File: src/rtl/uart_pkg.sv
// Shared definitions for the uart_tx arbiter: sequencer states and default sizing.
package uart_pkg;

  typedef enum logic [1:0] {
    ST_IDLE  = 2'd0,
    ST_START = 2'd1,
    ST_WAIT  = 2'd2
  } state_e;

  localparam int NUM_REQ_DEF = 4;
  localparam int DATA_W_DEF  = 8;
  localparam int TIMEOUT_DEF = 8192;

endpackage

File: src/rtl/rr_pick.sv
// Combinational round-robin selector: first set request after 'last', wrapping.
module rr_pick #(
  parameter int N  = 4,
  parameter int IW = (N > 1) ? $clog2(N) : 1
) (
  input  logic [N-1:0]  req,
  input  logic [IW-1:0] last,
  output logic [N-1:0]  winner_oh,
  output logic [IW-1:0] winner_idx,
  output logic          valid
);

  always_comb begin
    logic [IW-1:0] k;
    winner_oh  = '0;
    winner_idx = '0;
    valid      = 1'b0;
    k          = '0;
    // Offset 1..N visits last+1 first and last itself at the very end.
    for (int i = 1; i <= N; i++) begin
      k = IW'((int'(last) + i) % N);
      if (!valid && req[k]) begin
        valid        = 1'b1;
        winner_idx   = k;
        winner_oh[k] = 1'b1;
      end
    end
  end

endmodule

File: src/rtl/uart_tx_arb.sv
// Round-robin sharing of one uart_tx among NUM_REQ byte sources, with a
// watchdog that abandons a transfer if the transmitter never reports done.
module uart_tx_arb
  import uart_pkg::*;
#(
  parameter int NUM_REQ = NUM_REQ_DEF,
  parameter int DATA_W  = DATA_W_DEF,
  parameter int TIMEOUT = TIMEOUT_DEF
) (
  input  logic                        I_CLK,
  input  logic                        I_RSTF,
  input  logic [NUM_REQ-1:0]          I_REQ,
  input  logic [NUM_REQ*DATA_W-1:0]   I_DATA,
  output logic [NUM_REQ-1:0]          O_GRANT,
  output logic                        O_TX_START,
  output logic [DATA_W-1:0]           O_TX_DATA,
  input  logic                        I_TX_DONE,
  output logic                        O_BUSY,
  output logic [$clog2(NUM_REQ)-1:0]  O_OWNER,
  output logic                        O_TIMEOUT
);

  localparam int IW   = $clog2(NUM_REQ);
  localparam int WD_W = $clog2(TIMEOUT);
  localparam logic [WD_W-1:0] WD_LAST  = WD_W'(TIMEOUT - 1);
  localparam logic [IW-1:0]   LAST_RST = IW'(NUM_REQ - 1);

  state_e              state_q, state_d;
  logic [NUM_REQ-1:0]  grant_q, grant_d;
  logic                tx_start_q, tx_start_d;
  logic [DATA_W-1:0]   tx_data_q, tx_data_d;
  logic                busy_q, busy_d;
  logic [IW-1:0]       owner_q, owner_d;
  logic                timeout_q, timeout_d;
  logic [WD_W-1:0]     wd_q, wd_d;
  logic [IW-1:0]       last_q, last_d;

  logic [NUM_REQ-1:0]  pick_oh;
  logic [IW-1:0]       pick_idx;
  logic                pick_valid;
  logic [DATA_W-1:0]   pick_data;

  rr_pick #(.N(NUM_REQ), .IW(IW)) u_rr_pick (
    .req        (I_REQ),
    .last       (last_q),
    .winner_oh  (pick_oh),
    .winner_idx (pick_idx),
    .valid      (pick_valid)
  );

  // One-hot AND-OR mux keeps the byte select free of a wide index multiply.
  always_comb begin
    pick_data = '0;
    for (int k = 0; k < NUM_REQ; k++) begin
      if (pick_oh[k]) pick_data = pick_data | I_DATA[k*DATA_W +: DATA_W];
    end
  end

  always_comb begin
    state_d    = state_q;
    grant_d    = '0;
    tx_start_d = 1'b0;
    tx_data_d  = tx_data_q;
    owner_d    = owner_q;
    timeout_d  = 1'b0;
    wd_d       = wd_q;
    last_d     = last_q;
    case (state_q)
      ST_IDLE: begin
        if (pick_valid) begin
          grant_d   = pick_oh;
          tx_data_d = pick_data;
          owner_d   = pick_idx;
          last_d    = pick_idx;
          state_d   = ST_START;
        end
      end
      ST_START: begin
        tx_start_d = 1'b1;
        wd_d       = '0;
        state_d    = ST_WAIT;
      end
      ST_WAIT: begin
        // Done takes priority over a coincident watchdog expiry.
        if (I_TX_DONE) begin
          state_d = ST_IDLE;
        end else if (wd_q == WD_LAST) begin
          timeout_d = 1'b1;
          state_d   = ST_IDLE;
        end else begin
          wd_d = wd_q + 1'b1;
        end
      end
      default: state_d = ST_IDLE;
    endcase
    busy_d = (state_d != ST_IDLE);
  end

  always_ff @(posedge I_CLK or negedge I_RSTF) begin
    if (!I_RSTF) begin
      state_q    <= ST_IDLE;
      grant_q    <= '0;
      tx_start_q <= 1'b0;
      tx_data_q  <= '0;
      busy_q     <= 1'b0;
      owner_q    <= '0;
      timeout_q  <= 1'b0;
      wd_q       <= '0;
      last_q     <= LAST_RST;
    end else begin
      state_q    <= state_d;
      grant_q    <= grant_d;
      tx_start_q <= tx_start_d;
      tx_data_q  <= tx_data_d;
      busy_q     <= busy_d;
      owner_q    <= owner_d;
      timeout_q  <= timeout_d;
      wd_q       <= wd_d;
      last_q     <= last_d;
    end
  end

  assign O_GRANT    = grant_q;
  assign O_TX_START = tx_start_q;
  assign O_TX_DATA  = tx_data_q;
  assign O_BUSY     = busy_q;
  assign O_OWNER    = owner_q;
  assign O_TIMEOUT  = timeout_q;

endmodule
File: config.mk
export PLATFORM = ihp-sg13g2
export DESIGN_NAME = uart_tx_arb
export DESIGN_NICKNAME = d
export VERILOG_FILES = /design/src/rtl/uart_pkg.sv /design/src/rtl/rr_pick.sv /design/src/rtl/uart_tx_arb.sv
export SDC_FILE = /design/constraint.sdc
export NUM_CORES = 1
export LEC_CHECK = 0
export ABC_AREA = 1
export BUFFER_PORTS_ARGS = -buffer_cell sg13g2_buf_2
export CORE_MARGIN = 25
export CORE_UTILIZATION = 45
export DETAILED_ROUTE_END_ITERATION = 16
export GPL_TIMING_DRIVEN = 0
export PLACE_DENSITY = 0.7
export SLEW_MARGIN = 20
export SYNTH_ARGS = -nofsm -noshare
export SYNTH_HDL_FRONTEND = slang
export SYNTH_HIERARCHICAL = 1
export SYNTH_SLANG_ARGS = --single-unit
File: constraint.sdc
create_clock -name I_CLK -period 3.3 [get_ports I_CLK]
set_input_delay 0.165 -clock I_CLK [delete_from_list [all_inputs] [get_ports I_CLK]]
set_output_delay 0.165 -clock I_CLK [all_outputs]
set_load 0.01 [all_outputs]
==> results of run 1 <==
==> layout make-up <==
type                       instances  area (um^2)
clock buffer                       9          131
buffer                            12          151
timing repair buffer              74          637
clock inverter                     6         32.7
sequential                        34         1670
fill                             464         3320
multi-input combinational        209         1800
inverter                          27          154
==> power by group <==
| part | switching, mW | total (mW) | internal [mW] |
|---|---|---|---|
| Combinational | 0.510 | 0.847 | 0.337 |
| Clock | 0.102 | 0.207 | 0.105 |
| Sequential | 0.0361 | 0.785 | 0.749 |
==> metrics by stage <==
| stage | power [mW] | cell area [um^2] | instances | worst slack [ps] | hold slack, ps |
|---|---|---|---|---|---|
| 3_3_place_gp | 1.57 | 4270 | 337 | 1580 | 255 |
| 4_1_cts | 1.85 | 4570 | 371 | 1350 | 142 |
| 3_5_place_dp | 1.65 | 4410 | 356 | 1360 | 257 |
| 6_report | 1.84 | 4570 | 371 | 1360 | 155 |
| 2_1_floorplan | 1.34 | 3770 | 282 | 1870 | 241 |
| 5_1_grt | 1.98 | 4570 | 371 | 1070 | 137 |
==> cells in the final DEF, fill, tap and decap left out <==
cell / synthesis / routed
sg13g2_a21o_1: 2 / 2
sg13g2_a21oi_1: 16 / 16
sg13g2_a221oi_1: 8 / 8
sg13g2_a22oi_1: 1 / 1
sg13g2_and2_1: 1 / 1
sg13g2_buf_1: 8 / 27
sg13g2_buf_16: 1 / 1
sg13g2_buf_2: 1 / 56
sg13g2_buf_4: 1 / 10
sg13g2_buf_8: 1 / 1
sg13g2_dfrbpq_1: 34 / 34
sg13g2_inv_1: 23 / 29
sg13g2_inv_2: 4 / 4
sg13g2_nand2_1: 80 / 80
sg13g2_nand2_2: 9 / 9
sg13g2_nand2b_1: 2 / 2
sg13g2_nand3_1: 21 / 21
sg13g2_nand4_1: 2 / 2
sg13g2_nor2_1: 32 / 32
sg13g2_nor2_2: 8 / 8
sg13g2_nor2b_1: 9 / 9
sg13g2_nor3_1: 15 / 15
sg13g2_nor3_2: 2 / 2
sg13g2_xnor2_1: 1 / 1
==> sequential cells by signal, summed over array words and instances (netlist names) <==
name and cells:
O_GRANT 4, state_q 2, O_OWNER 2, O_BUSY 1
O_TIMEOUT 1, wd_q 13, last_q 2, O_TX_DATA 8
O_TX_START 1
==> final timing paths <==
check | end | slack, ps | cells past startpoint
worst max-delay path | wd_q[6]$_DFFE_PN0P_ | 1360 | 11
worst min-delay path | O_TIMEOUT$_DFF_PN0_ | 160 | 3
worst max register to register | wd_q[6]$_DFFE_PN0P_ | 1360 | 11
worst min register to register | O_TX_START$_DFF_PN0_ | 270 | 1
max in group asynchronous | O_TX_DATA[3]$_DFFE_PN0P_ | 2510 | 4
min in group asynchronous | wd_q[9]$_DFFE_PN0P_ | 240 | 2
==> cell families after synthesis <==
group | after synthesis
xor+xnor | 1
flops | 34
compound gates | 27
simple gates | 181
buf+inv | 39
==> layer usage <==
metal	vias to the layer above	GRT usage	routed length [um]
Metal4	0	0	112
Metal2	906	0.158	4800
Metal1	1110	-	-
Metal5	-	0	0
Metal3	19	0.0935	3660
==> worst register-to-register path, stage by stage, from the launching register on <==
cell and delay, ps:
sg13g2_dfrbpq_1 230, sg13g2_nand3_1 180, sg13g2_nor3_2 150, sg13g2_nand4_1 220, sg13g2_nor3_2 180, sg13g2_nand4_1 270
sg13g2_nand2_2 130, sg13g2_nand2_2 100, sg13g2_buf_4 100, sg13g2_buf_1 150, sg13g2_nand2_1 60, sg13g2_nand2_1 50
==> flow_summary.rst, run 1 <==
.. list-table::
   :header-rows: 1

   * - Metric
     - Value
   * - Total Neg Setup Slack
     - 0 ps
   * - Number of clock buffers inserted by TritonCTS
     - 9
   * - Final design utilization
     - 0.579
   * - Total power per unit cell area
     - 402 nW/um^2
   * - Total number of yosys warnings
     - 4
   * - Post-synthesis instance area
     - 3770 um^2
   * - Number of instances resized during post-cts repair
     - 0
   * - Count of buffer and inverter cells on the critical path
     - 2
   * - Capturing element type of the critical path
     - flop
   * - TritonCTS clock tree
     - done
   * - Kind of cell with the highest combined delay on the critical path
     - simple AND/OR/NAND/NOR gates
   * - DIE AREA
     - 20,000 um^2
   * - Synth cell count leaders
     - sg13g2_nand2_1, sg13g2_dfrbpq_1, sg13g2_nor2_1, sg13g2_inv_1, sg13g2_nand3_1
   * - P&R area growth vs syn
     - 21.2%
   * - Count of inserted tapcells
     - 0
   * - Setup clock skew after layout
     - 5.66 ps
   * - Start point of the critical path
     - wd_q[0]$_DFFE_PN0P_
   * - Core Footprint
     - 7890 um^2
   * - Final worst path period share
     - 0.587
   * - GRT Resource Usage Total
     - 0.0610
   * - Pins over their fanout limit
     - 0
   * - Grt total ovfl
     - 0
   * - Post-synthesis cell type count
     - 24
   * - Simple-gate area share of the yosys netlist
     - 0.395
   * - Starting Density
     - 0.478
   * - Fraction of layout instances using a drive strength above 1
     - 0.245
   * - Dominant cells by area after synthesis
     - sg13g2_dfrbpq_1, sg13g2_nand2_1, sg13g2_nor2_1, sg13g2_nand3_1, sg13g2_a21oi_1
   * - Critical Path Start Type
     - flop
   * - Worst min-delay path category
     - in -> reg
   * - Final nets
     - 406
   * - Most frequently used cell type in the post-synthesis netlist
     - sg13g2_nand2_1
   * - Total inserted antenna cells
     - 0
   * - Highest net fanout along the worst path
     - 8
   * - Combinational family with the most area after synthesis
     - simple AND/OR/NAND/NOR gates
   * - Min-Delay Startpoint
     - I_TX_DONE
   * - Cells after Synth
     - 282
   * - Required time reported for the critical path endpoint
     - 3410 ps
   * - Routed wire per std cell
     - 23.1 um
   * - Width of the die
     - 142 um
   * - CP Cell Sequence
     - nand3_1 -> nor3_2 -> nand4_1 -> nor3_2 -> nand4_1 -> nand2_2 -> nand2_2 -> buf_4 -> buf_1 -> nand2_1 -> nand2_1
   * - Final number of max-transition violations
     - 0
   * - Count of buffers inserted at the top-level ports
     - 55
   * - I/O Pins
     - 56
   * - CTS HTree Levels
     - 3
   * - Initial detailed-routing violation count
     - 140
   * - Clk Latency, worst-skew pair
     - 220 ps
   * - CTS sink count
     - 34
   * - Max Cap Violations
     - 0
   * - Timing-limited maximum frequency
     - 0.516 GHz
   * - Final setup vio count
     - 0
   * - Worst-margin pin slew
     - 259 ps
   * - Portion of netlist area occupied by mux cells
     - 0
   * - Sequential share of the synthesized area
     - 0.442
   * - FF+latch count, synth
     - 34
   * - Leakage
     - 225 nW
   * - Complex-gate fraction of the synthesized area
     - 0.0789
   * - Wire length of the first global-routing pass
     - 13,400 um
   * - RSZ-0062 raised after global routing
     - no
   * - Final ANT Viol Nets
     - 0
   * - Remaining routing DRC violations
     - 0
   * - Via Count
     - 2,035
   * - Buffer cell driving the clock tree root
     - sg13g2_buf_4
   * - Dpl hpwl
     - 6980 um
   * - Routed wire length
     - 8570 um
   * - Library cell occupying the most area in the post-synthesis netlist
     - sg13g2_dfrbpq_1
   * - Clock-pin transition on the worst setup and hold timing paths
     - 40 ps
   * - Critical path arrival
     - 2050 ps
   * - Xor-xnor portion of the synthesized cell area
     - 0.00385
   * - Initial antenna violation count
     - 0
   * - Via count of the first global-routing pass
     - 2,092
   * - Crit Path Class
     - reg -> reg
   * - Detailed-routing iteration count for the pre-antenna-repair pass
     - 5
   * - Number of nets in the synthesized netlist
     - 321
   * - Minimum period implied by the final worst setup slack
     - 1940 ps
   * - Cell with the largest stage delay on the worst path
     - sg13g2_nand4_1
   * - Pin count of the biggest net entering global routing
     - 9
   * - Routability Congestion
     - 0.558
   * - R2r startpoint
     - wd_q[0]$_DFFE_PN0P_
   * - Largest incremental delay on the critical path
     - 270 ps
   * - Result of the run
     - complete, no violations
   * - Synth top area share
     - 0.442
   * - Worst vdd rail ir drop
     - 0.00356 V
   * - Die Height
     - 142 um
   * - Hold Vio Cnt, Final
     - 0
   * - Cts-stage hold buffer count
     - 0
   * - Commonest register cell after synthesis
     - sg13g2_dfrbpq_1
   * - Buffers from clock root to sink, at most
     - 2
   * - Setup repair bufs after CTS
     - 0
   * - Mapped Avg Cell Area
     - 13.4 um^2
   * - Via density per instance
     - 5.49
   * - Max_slew headroom
     - 0.897
   * - Number of rows created at floorplan
     - 23
Note: power is estimated with default switching activity, not from simulation.
==> run 2, diff against run 1 <==
--- a/config.mk
+++ b/config.mk
@@ -11,7 +11,7 @@
 export CORE_UTILIZATION = 45
 export DETAILED_ROUTE_END_ITERATION = 16
 export GPL_TIMING_DRIVEN = 0
-export PLACE_DENSITY = 0.7
+export PLACE_DENSITY = 0.73
 export SLEW_MARGIN = 20
 export SYNTH_ARGS = -nofsm -noshare
 export SYNTH_HDL_FRONTEND = slang
==> constraint.sdc (replaced) <==
create_clock -name I_CLK -period 1.75 [get_ports I_CLK]
set_input_delay 0.0875 -clock I_CLK [delete_from_list [all_inputs] [get_ports I_CLK]]
set_output_delay 0.0875 -clock I_CLK [all_outputs]
set_load 0.01 [all_outputs]
==> flow_summary.rst, run 2 (synthesis gave the netlist of run 1 again) <==
.. list-table::
   :header-rows: 1

   * - Metric
     - Value
   * - Result of the run
     - complete, no violations (unchanged)
   * - Largest incremental delay on the critical path
     - 180 ps (was 270 ps)
   * - TritonCTS clock tree
     - done (unchanged)
   * - Metal2 layer wirelength in the final routing
     - 4640 um (was 4800 um)
   * - GR Metal3 Demand/Resource
     - 0.0969 (was 0.0935)
   * - Hold Vio Cnt, Final
     - 0 (unchanged)
   * - Count of buffer and inverter cells on the critical path
     - 6 (was 2)
   * - Dpl hpwl
     - 6840 um (was 6980 um)
   * - Total inserted antenna cells
     - 0 (unchanged)
   * - Busiest metal layer after global routing
     - Metal2 (unchanged)
   * - Crit Path Class
     - reg -> reg (unchanged)
   * - Most frequent standard cell in the layout excluding fill and tap cells
     - sg13g2_nand2_1 (unchanged)
   * - Width of the die
     - 142 um (unchanged)
   * - Highest net fanout along the worst path
     - 8 (unchanged)
   * - Wire length of the first global-routing pass
     - 13,500 um (was 13,400 um)
   * - Leakage
     - 215 nW (was 225 nW)
   * - Total Neg Setup Slack
     - 0 ps (unchanged)
   * - Total power per unit cell area
     - 746 nW/um^2 (was 402 nW/um^2)
   * - Final setup vio count
     - 0 (unchanged)
   * - Worst Setup EP
     - O_TX_DATA[0]$_DFFE_PN0P_ (was wd_q[6]$_DFFE_PN0P_)
   * - Routed wire length
     - 8880 um (was 8570 um)
   * - Clk Latency, worst-skew pair
     - 220 ps (about the same)
   * - Via density per instance
     - 5.48 (was 5.49)
   * - Capturing element type of the critical path
     - flop (unchanged)
   * - Max Cap Violations
     - 0 (unchanged)
   * - Placed Instances
     - 355 (was 356)
   * - Fraction of layout instances using a drive strength above 1
     - 0.286 (was 0.245)
   * - Detailed-routing iteration count for the pre-antenna-repair pass
     - 5 (unchanged)
   * - Buffer cell driving the clock tree root
     - sg13g2_buf_4 (unchanged)
   * - Routability Congestion
     - 0.554 (was 0.558)
   * - Core Footprint
     - 7890 um^2 (unchanged)
   * - Worst min-delay path category
     - in -> async (was in -> reg)
   * - CTS sink count
     - 34 (unchanged)
   * - Global-route Metal2 utilization
     - 0.155 (was 0.158)
   * - Top library cells by usage in the layout, fill and taps aside
     - sg13g2_nand2_1, sg13g2_buf_2, sg13g2_buf_1 (was sg13g2_nand2_1, sg13g2_buf_2, sg13g2_dfrbpq_1)
   * - Critical path arrival
     - 1710 ps (was 2050 ps)
   * - Count of buffers inserted at the top-level ports
     - 55 (unchanged)
   * - Routed wire per std cell
     - 22.5 um (was 23.1 um)
   * - Metal4 layer usage reported by global route
     - 0.00140 (was 0)
   * - Number of rows created at floorplan
     - 23 (unchanged)
   * - Timing-limited maximum frequency
     - 0.618 GHz (was 0.516 GHz)
   * - Cts-stage hold buffer count
     - 0 (unchanged)
   * - Final ANT Viol Nets
     - 0 (unchanged)
   * - I/O Pins
     - 56 (unchanged)
   * - Final worst path period share
     - 0.924 (was 0.587)
   * - R2r startpoint
     - last_q[0]$_DFFE_PN1P_ (was wd_q[0]$_DFFE_PN0P_)
   * - Initial detailed-routing violation count
     - 173 (was 140)
   * - Reg-to-reg setup timing slack
     - 130 ps (was 1360 ps)
   * - Worst-margin pin slew
     - 249 ps (was 259 ps)
   * - Number of clock buffers inserted by TritonCTS
     - 9 (unchanged)
   * - Via Count
     - 2,166 (was 2,035)
   * - Worst vdd rail ir drop
     - 0.00807 V (was 0.00356 V)
   * - Most flops, register
     - wd_q (unchanged)
   * - P&R area growth vs syn
     - 28.2% (was 21.2%)
   * - DIE AREA
     - 20,000 um^2 (unchanged)
   * - Via count of the first global-routing pass
     - 2,126 (was 2,092)
   * - Required time reported for the critical path endpoint
     - 1850 ps (was 3410 ps)
   * - Grt total ovfl
     - 0 (unchanged)
   * - Max_slew headroom
     - 0.901 (was 0.897)
   * - Final nets
     - 430 (was 406)
   * - Most frequent CP cell
     - sg13g2_nand2_1
   * - Kind of cell with the highest combined delay on the critical path
     - buffers and inverters (was simple AND/OR/NAND/NOR gates)
   * - Clock-pin transition on the worst setup and hold timing paths
     - 40 ps (about the same)
   * - Capture point of the worst reg-to-reg path
     - O_TX_DATA[0]$_DFFE_PN0P_ (was wd_q[6]$_DFFE_PN0P_)
   * - Cell Count, Final, Fillers Out
     - 395 (was 371)
   * - Pins over their fanout limit
     - 0 (unchanged)
   * - Cell with the largest stage delay on the worst path
     - sg13g2_dfrbpq_1 (was sg13g2_nand4_1)
   * - Wire length on Metal4
     - 399 um (was 112 um)
   * - CP Cell Sequence
     - inv_2 -> buf_16 -> buf_4 -> nand2_2 -> nand2_1 -> nand2_1 -> nand3_1 -> buf_4 -> nor2_2 -> nand2_1 -> nand3_1 -> buf_1 -> buf_4 -> nand2_1 -> nand2_1 -> a221oi_1 -> a21oi_1 (was nand3_1 -> nor3_2 -> nand4_1 -> nor3_2 -> nand4_1 -> nand2_2 -> nand2_2 -> buf_4 -> buf_1 -> nand2_1 -> nand2_1)
   * - Remaining routing DRC violations
     - 0 (unchanged)
   * - Setup clock skew after layout
     - 4.27 ps (was 5.66 ps)
   * - Die Height
     - 142 um (unchanged)
   * - Final number of max-transition violations
     - 0 (unchanged)
   * - Initial antenna violation count
     - 0 (unchanged)
   * - Starting Density
     - 0.478 (unchanged)
   * - CTS HTree Levels
     - 3 (unchanged)
   * - Count of inserted tapcells
     - 0 (unchanged)
   * - Flip-flop count of the largest register, all copies and words added
     - 13 (unchanged)
   * - Detailed-routed wire length on Metal3
     - 3840 um (was 3660 um)
   * - Pin count of the biggest net entering global routing
     - 9 (unchanged)
   * - Start point of the critical path
     - last_q[0]$_DFFE_PN1P_ (was wd_q[0]$_DFFE_PN0P_)
   * - Critical Path Start Type
     - flop (unchanged)
   * - GRT Resource Usage Total
     - 0.0616 (was 0.0610)
   * - Number of logic stages on the critical path including buffering
     - 17 (was 11)
   * - Minimum period implied by the final worst setup slack
     - 1620 ps (was 1940 ps)
   * - Buffers from clock root to sink, at most
     - 2 (unchanged)
   * - Length in cells of the worst reg-to-reg path
     - 17 (was 11)
[run 2: power breakdown]
part / total, mW / internal, mW / switching (mW)
Clock: 0.378 / 0.198 / 0.180
Combinational: 1.75 / 0.747 / 0.998
Sequential: 1.49 / 1.42 / 0.0693
Total: 3.61 / 2.36 / 1.25
[run 2: stage by stage]
stage | utilization | setup WS, ps | power, mW | hold WS, ps | cell area (um^2)
final | 0.613 | 132 | 3.61 | 50.7 | 4840
after global routing | 0.613 | -31.1 | 3.89 | 22.7 | 4840
after CTS | 0.594 | 9.43 | 3.51 | 41.9 | 4690
after detailed placement | 0.558 | -172 | 3.10 | 255 | 4400
after global placement | 0.541 | 26.5 | 2.97 | 257 | 4270
after floorplan | - | 325 | 2.53 | 185 | 3770
[run 2: worst min-delay path by stage]
stage | from | end | slack (ps) | depth (start not counted)
3_3_place_gp | state_q[1]$_DFF_PN0_ | O_TX_START$_DFF_PN0_ | 260 | 1
2_1_floorplan | I_RSTF | O_BUSY$_DFF_PN0_ | 180 | 0
3_5_place_dp | state_q[1]$_DFF_PN0_ | O_TX_START$_DFF_PN0_ | 250 | 1
4_1_cts | I_RSTF | wd_q[3]$_DFFE_PN0P_ | 40 | 1
6_report | I_RSTF | wd_q[3]$_DFFE_PN0P_ | 50 | 1
5_1_grt | I_RSTF | wd_q[3]$_DFFE_PN0P_ | 20 | 1
[run 2: per-layer routing]
| metal | up-vias | part of all wire |
|---|---|---|
| Metal5 | - | 0 |
| Metal2 | 946 | 0.52 |
| Metal4 | 0 | 0.045 |
| Metal3 | 60 | 0.43 |
| Metal1 | 1160 | - |
[run 2: layout make-up]
cell class                      count  area [um^2]
Fill cell                         437         3050
Multi-Input combinational cell    209         1830
Sequential cell                    34         1670
Timing Repair Buffer               98          864
Inverter                           27          156
Buffer                             12          151
Clock buffer                        9          131
Clock inverter                      6         32.7
[run 2: timing repair]
action,4_1_cts,5_1_grt
pin swaps,5,8
resized for setup,5,21
endpoints found under the setup margin,24,21
setup buffers,15,11
==> run 3, diff against run 2 <==
--- a/config.mk
+++ b/config.mk
@@ -15,5 +15,4 @@
 export SLEW_MARGIN = 20
 export SYNTH_ARGS = -nofsm -noshare
 export SYNTH_HDL_FRONTEND = slang
-export SYNTH_HIERARCHICAL = 1
 export SYNTH_SLANG_ARGS = --single-unit
==> flow_summary.rst, run 3 <==
.. list-table::
   :header-rows: 1

   * - Metric
     - Value
   * - CTS HTree Levels
     - 3 (unchanged)
   * - Flip-flop count of the largest register, all copies and words added
     - 13 (unchanged)
   * - Cts-stage hold buffer count
     - 0 (unchanged)
   * - Min setup slack post-route
     - 137 ps (was 132 ps)
   * - Pins over their fanout limit
     - 0 (unchanged)
   * - Busiest metal layer after global routing
     - Metal2 (unchanged)
   * - Via Count
     - 2,171 (was 2,166)
   * - Most frequently used cell type in the post-synthesis netlist
     - sg13g2_nand2_1 (unchanged)
   * - Filler cells
     - 439 (was 437)
   * - Initial detailed-routing violation count
     - 142 (was 173)
   * - Worst-margin pin slew
     - 232 ps (was 249 ps)
   * - Required time reported for the critical path endpoint
     - 1860 ps (was 1850 ps)
   * - Largest incremental delay on the critical path
     - 180 ps (about the same)
   * - Die Height
     - 141 um (was 142 um)
   * - Post-synthesis cell type count
     - 20 (was 24)
   * - Pre-CTS setup slack
     - -145 ps (was -172 ps)
   * - Number of clock buffers inserted by TritonCTS
     - 9 (unchanged)
   * - Remaining routing DRC violations
     - 0 (unchanged)
   * - Fraction of layout instances using a drive strength above 1
     - 0.260 (was 0.286)
   * - Cells after Synth
     - 289 (was 282)
   * - Number of nets in the synthesized netlist
     - 328 (was 321)
   * - Worst min-delay path category
     - in -> reg (was in -> async)
   * - Minimum period implied by the final worst setup slack
     - 1610 ps (was 1620 ps)
   * - FF+latch count, synth
     - 34 (unchanged)
   * - GRT Resource Usage Total
     - 0.0575 (was 0.0616)
   * - Final ANT Viol Nets
     - 0 (unchanged)
   * - CP Cell Sequence
     - buf_4 -> inv_1 -> nor2_2 -> nor2_1 -> inv_1 -> nor2_2 -> nor2_2 -> buf_1 -> nand3_1 -> nand3_1 -> buf_2 -> buf_2 -> nand2_1 -> nand3_1 -> nor2b_1 -> nor2_1 (was inv_2 -> buf_16 -> buf_4 -> nand2_2 -> nand2_1 -> nand2_1 -> nand3_1 -> buf_4 -> nor2_2 -> nand2_1 -> nand3_1 -> buf_1 -> buf_4 -> nand2_1 -> nand2_1 -> a221oi_1 -> a21oi_1)
   * - Commonest register cell after synthesis
     - sg13g2_dfrbpq_1 (unchanged)
   * - Sequential share of the synthesized area
     - 0.451 (was 0.442)
   * - Via count of the first global-routing pass
     - 2,115 (was 2,126)
   * - Critical Path Start Type
     - flop (unchanged)
   * - Max_slew headroom
     - 0.908 (was 0.901)
   * - Buffers from clock root to sink, at most
     - 2 (unchanged)
   * - Top library cells by usage in the layout, fill and taps aside
     - sg13g2_nand2_1, sg13g2_buf_2, sg13g2_nor2_1 (was sg13g2_nand2_1, sg13g2_buf_2, sg13g2_buf_1)
   * - P&R area growth vs syn
     - 27.0% (was 28.2%)
   * - Final worst path period share
     - 0.922 (was 0.924)
   * - Synth top area share
     - 0.451 (was 0.442)
   * - Grt total ovfl
     - 0 (unchanged)
   * - Setup clock skew after layout
     - 8.13 ps (was 4.27 ps)
   * - Metal4 layer usage reported by global route
     - 0 (was 0.00140)
   * - Detailed-routing iteration count for the pre-antenna-repair pass
     - 4 (was 5)
   * - Cell with the largest stage delay on the worst path
     - sg13g2_dfrbpq_1 (unchanged)
   * - Final setup vio count
     - 0 (unchanged)
   * - Routability Congestion
     - 0.582 (was 0.554)
   * - Synth cell count leaders
     - sg13g2_nand2_1, sg13g2_nor2_1, sg13g2_dfrbpq_1, sg13g2_nand3_1, sg13g2_inv_1 (was sg13g2_nand2_1, sg13g2_dfrbpq_1, sg13g2_nor2_1, sg13g2_inv_1, sg13g2_nand3_1)
   * - Overall Power
     - 3.50 mW (was 3.61 mW)
   * - Width of the die
     - 141 um (was 142 um)
   * - Clk Latency, worst-skew pair
     - 230 ps (was 220 ps)
   * - Max Cap Violations
     - 0 (unchanged)
   * - Routed wire per std cell
     - 21.2 um (was 22.5 um)
   * - Routed wire length
     - 8300 um (was 8880 um)
   * - Buffer cell driving the clock tree root
     - sg13g2_buf_4 (unchanged)
   * - Most frequent standard cell in the layout excluding fill and tap cells
     - sg13g2_nand2_1 (unchanged)
   * - Cell Count, Final, Fillers Out
     - 392 (was 395)
   * - Critical path arrival
     - 1720 ps (was 1710 ps)
   * - CTS sink count
     - 34 (unchanged)
   * - Count of buffer and inverter cells on the critical path
     - 6 (unchanged)
   * - Dominant cells by area after synthesis
     - sg13g2_dfrbpq_1, sg13g2_nand2_1, sg13g2_nor2_1, sg13g2_nand3_1, sg13g2_a21oi_1 (unchanged)
   * - Post-synthesis instance area
     - 3700 um^2 (was 3770 um^2)
   * - Count of inserted tapcells
     - 0 (unchanged)
   * - Total number of yosys warnings
     - 1 (was 4)
   * - I/O Pins
     - 56 (unchanged)
   * - Kind of cell with the highest combined delay on the critical path
     - simple AND/OR/NAND/NOR gates (was buffers and inverters)
   * - Leakage
     - 218 nW (was 215 nW)
   * - Total inserted antenna cells
     - 0 (unchanged)
   * - Dpl hpwl
     - 6410 um (was 6840 um)
   * - Result of the run
     - complete, no violations (unchanged)
   * - Total power per unit cell area
     - 746 nW/um^2 (about the same)
   * - Worst vdd rail ir drop
     - 0.0153 V (was 0.00807 V)
   * - Timing-limited maximum frequency
     - 0.620 GHz (was 0.618 GHz)
   * - Placed Instances
     - 359 (was 355)
   * - Library cell occupying the most area in the post-synthesis netlist
     - sg13g2_dfrbpq_1 (unchanged)
   * - Pin count of the biggest net entering global routing
     - 9 (unchanged)
   * - Starting Density
     - 0.474 (was 0.478)
   * - Initial antenna violation count
     - 0 (unchanged)
   * - Count of buffers inserted at the top-level ports
     - 55 (unchanged)
   * - Final nets
     - 427 (was 430)
   * - Metal2 layer wirelength in the final routing
     - 3850 um (was 4640 um)
   * - Wire length of the first global-routing pass
     - 12,600 um (was 13,500 um)
   * - Number of rows created at floorplan
     - 23 (unchanged)
   * - Mapped Avg Cell Area
     - 12.8 um^2 (was 13.4 um^2)
   * - Post-layout instance area
     - 4700 um^2 (was 4840 um^2)
   * - Global-route Metal2 utilization
     - 0.125 (was 0.155)
   * - Capturing element type of the critical path
     - flop (unchanged)
   * - Crit Path Class
     - reg -> reg (unchanged)
   * - Hold Vio Cnt, Final
     - 0 (unchanged)
   * - Detailed-routed wire length on Metal3
     - 4300 um (was 3840 um)
   * - Total Neg Setup Slack
     - 0 ps (unchanged)
   * - Placed Instance Area
     - 4300 um^2 (was 4400 um^2)
   * - DIE AREA
     - 19,800 um^2 (was 20,000 um^2)
   * - Final number of max-transition violations
     - 0 (unchanged)
   * - Highest net fanout along the worst path
     - 8 (unchanged)
   * - Via density per instance
     - 5.54 (was 5.48)
   * - Core Footprint
     - 7800 um^2 (was 7890 um^2)
   * - TritonCTS clock tree
     - done (unchanged)
   * - Most flops, register
     - wd_q (unchanged)
   * - GR Metal3 Demand/Resource
     - 0.107 (was 0.0969)
   * - Wire length on Metal4
     - 152 um (was 399 um)
   * - Clock-pin transition on the worst setup and hold timing paths
     - 40 ps (about the same)
==> run 3: cell count changes after synthesis, sizes merged, moves of 2 or more <==
cell    change
nand2       -8
a221oi      -8
nand3       +8
nor2       +16
nor3        -4
inv         -6
a21o        -2
nor2b       +4
o21ai       +4
buf         -3
a21oi       +4
==> run 3: area by class of cell <==
class | count | area [um^2] | area share
repair buffers | 88 | 773 | 0.165
inverters | 21 | 116 | 0.0247
clock buffers | 9 | 131 | 0.0278
flip-flops and latches | 34 | 1670 | 0.355
clock inverters | 6 | 32.7 | 0.00696
multi-input cells | 225 | 1890 | 0.402
plain buffers | 9 | 87.1 | 0.0185
==> run 3: logic make-up (layout without fill, tap and decap cells) <==
group,count (synthesis),in the layout,share of synthesized area
AO/OA/AOI/OAI,24,24,0.0604
flip-flops,34,34,0.451
buffers and inverters,30,133,0.0545
AND/OR/NAND/NOR,201,201,0.434
==> run 3: metal layers <==
metal,vias to the layer above,part of all wire
Metal4,0,0.018
Metal1,1153,-
Metal3,52,0.52
Metal5,-,0
Metal2,966,0.46
==> run 3: what timing repair did <==
action,4_1_cts,5_1_grt
pin swaps,2,9
endpoints found under the hold margin,0,0
cloned,0,0
endpoints found under the setup margin,22,22
setup buffers,2,16
gates resized for setup,6,24
==> run 3: stage by stage <==
| stage | hold slack, ps | utilization |
|---|---|---|
| 2_1_floorplan | 185 | - |
| 4_1_cts | 68.2 | 0.576 |
| 6_report | 79.2 | 0.602 |
| 3_3_place_gp | 264 | 0.538 |
| 3_5_place_dp | 263 | 0.552 |
| 5_1_grt | 70.4 | 0.602 |
==> run 3: worst min-delay path, cell delays in order <==
cell and delay [ps]:
sg13g2_buf_2 50, sg13g2_nor2_1 60, sg13g2_nor2b_1 80
==> run 3: worst paths after layout <==
check	start	to	slack [ps]	depth (start not counted)
worst min register to register	state_q[1]$_DFF_PN0_	O_TX_START$_DFF_PN0_	280	1
max in group asynchronous	I_RSTF	wd_q[6]$_DFFE_PN0P_	970	4
worst max register to register	last_q[0]$_DFFE_PN1P_	O_TX_DATA[0]$_DFFE_PN0P_	140	16
worst max-delay path	last_q[0]$_DFFE_PN1P_	O_TX_DATA[0]$_DFFE_PN0P_	140	16
worst min-delay path	I_TX_DONE	O_TIMEOUT$_DFF_PN0_	80	3
min in group asynchronous	I_RSTF	state_q[0]$_DFF_PN0_	210	2
==> run 3: report_power, final <==
part | internal (mW) | total (mW) | switching [mW]
clock | 0.198 | 0.395 | 0.197
combinational | 0.679 | 1.64 | 0.957
sequential | 1.39 | 1.47 | 0.0785
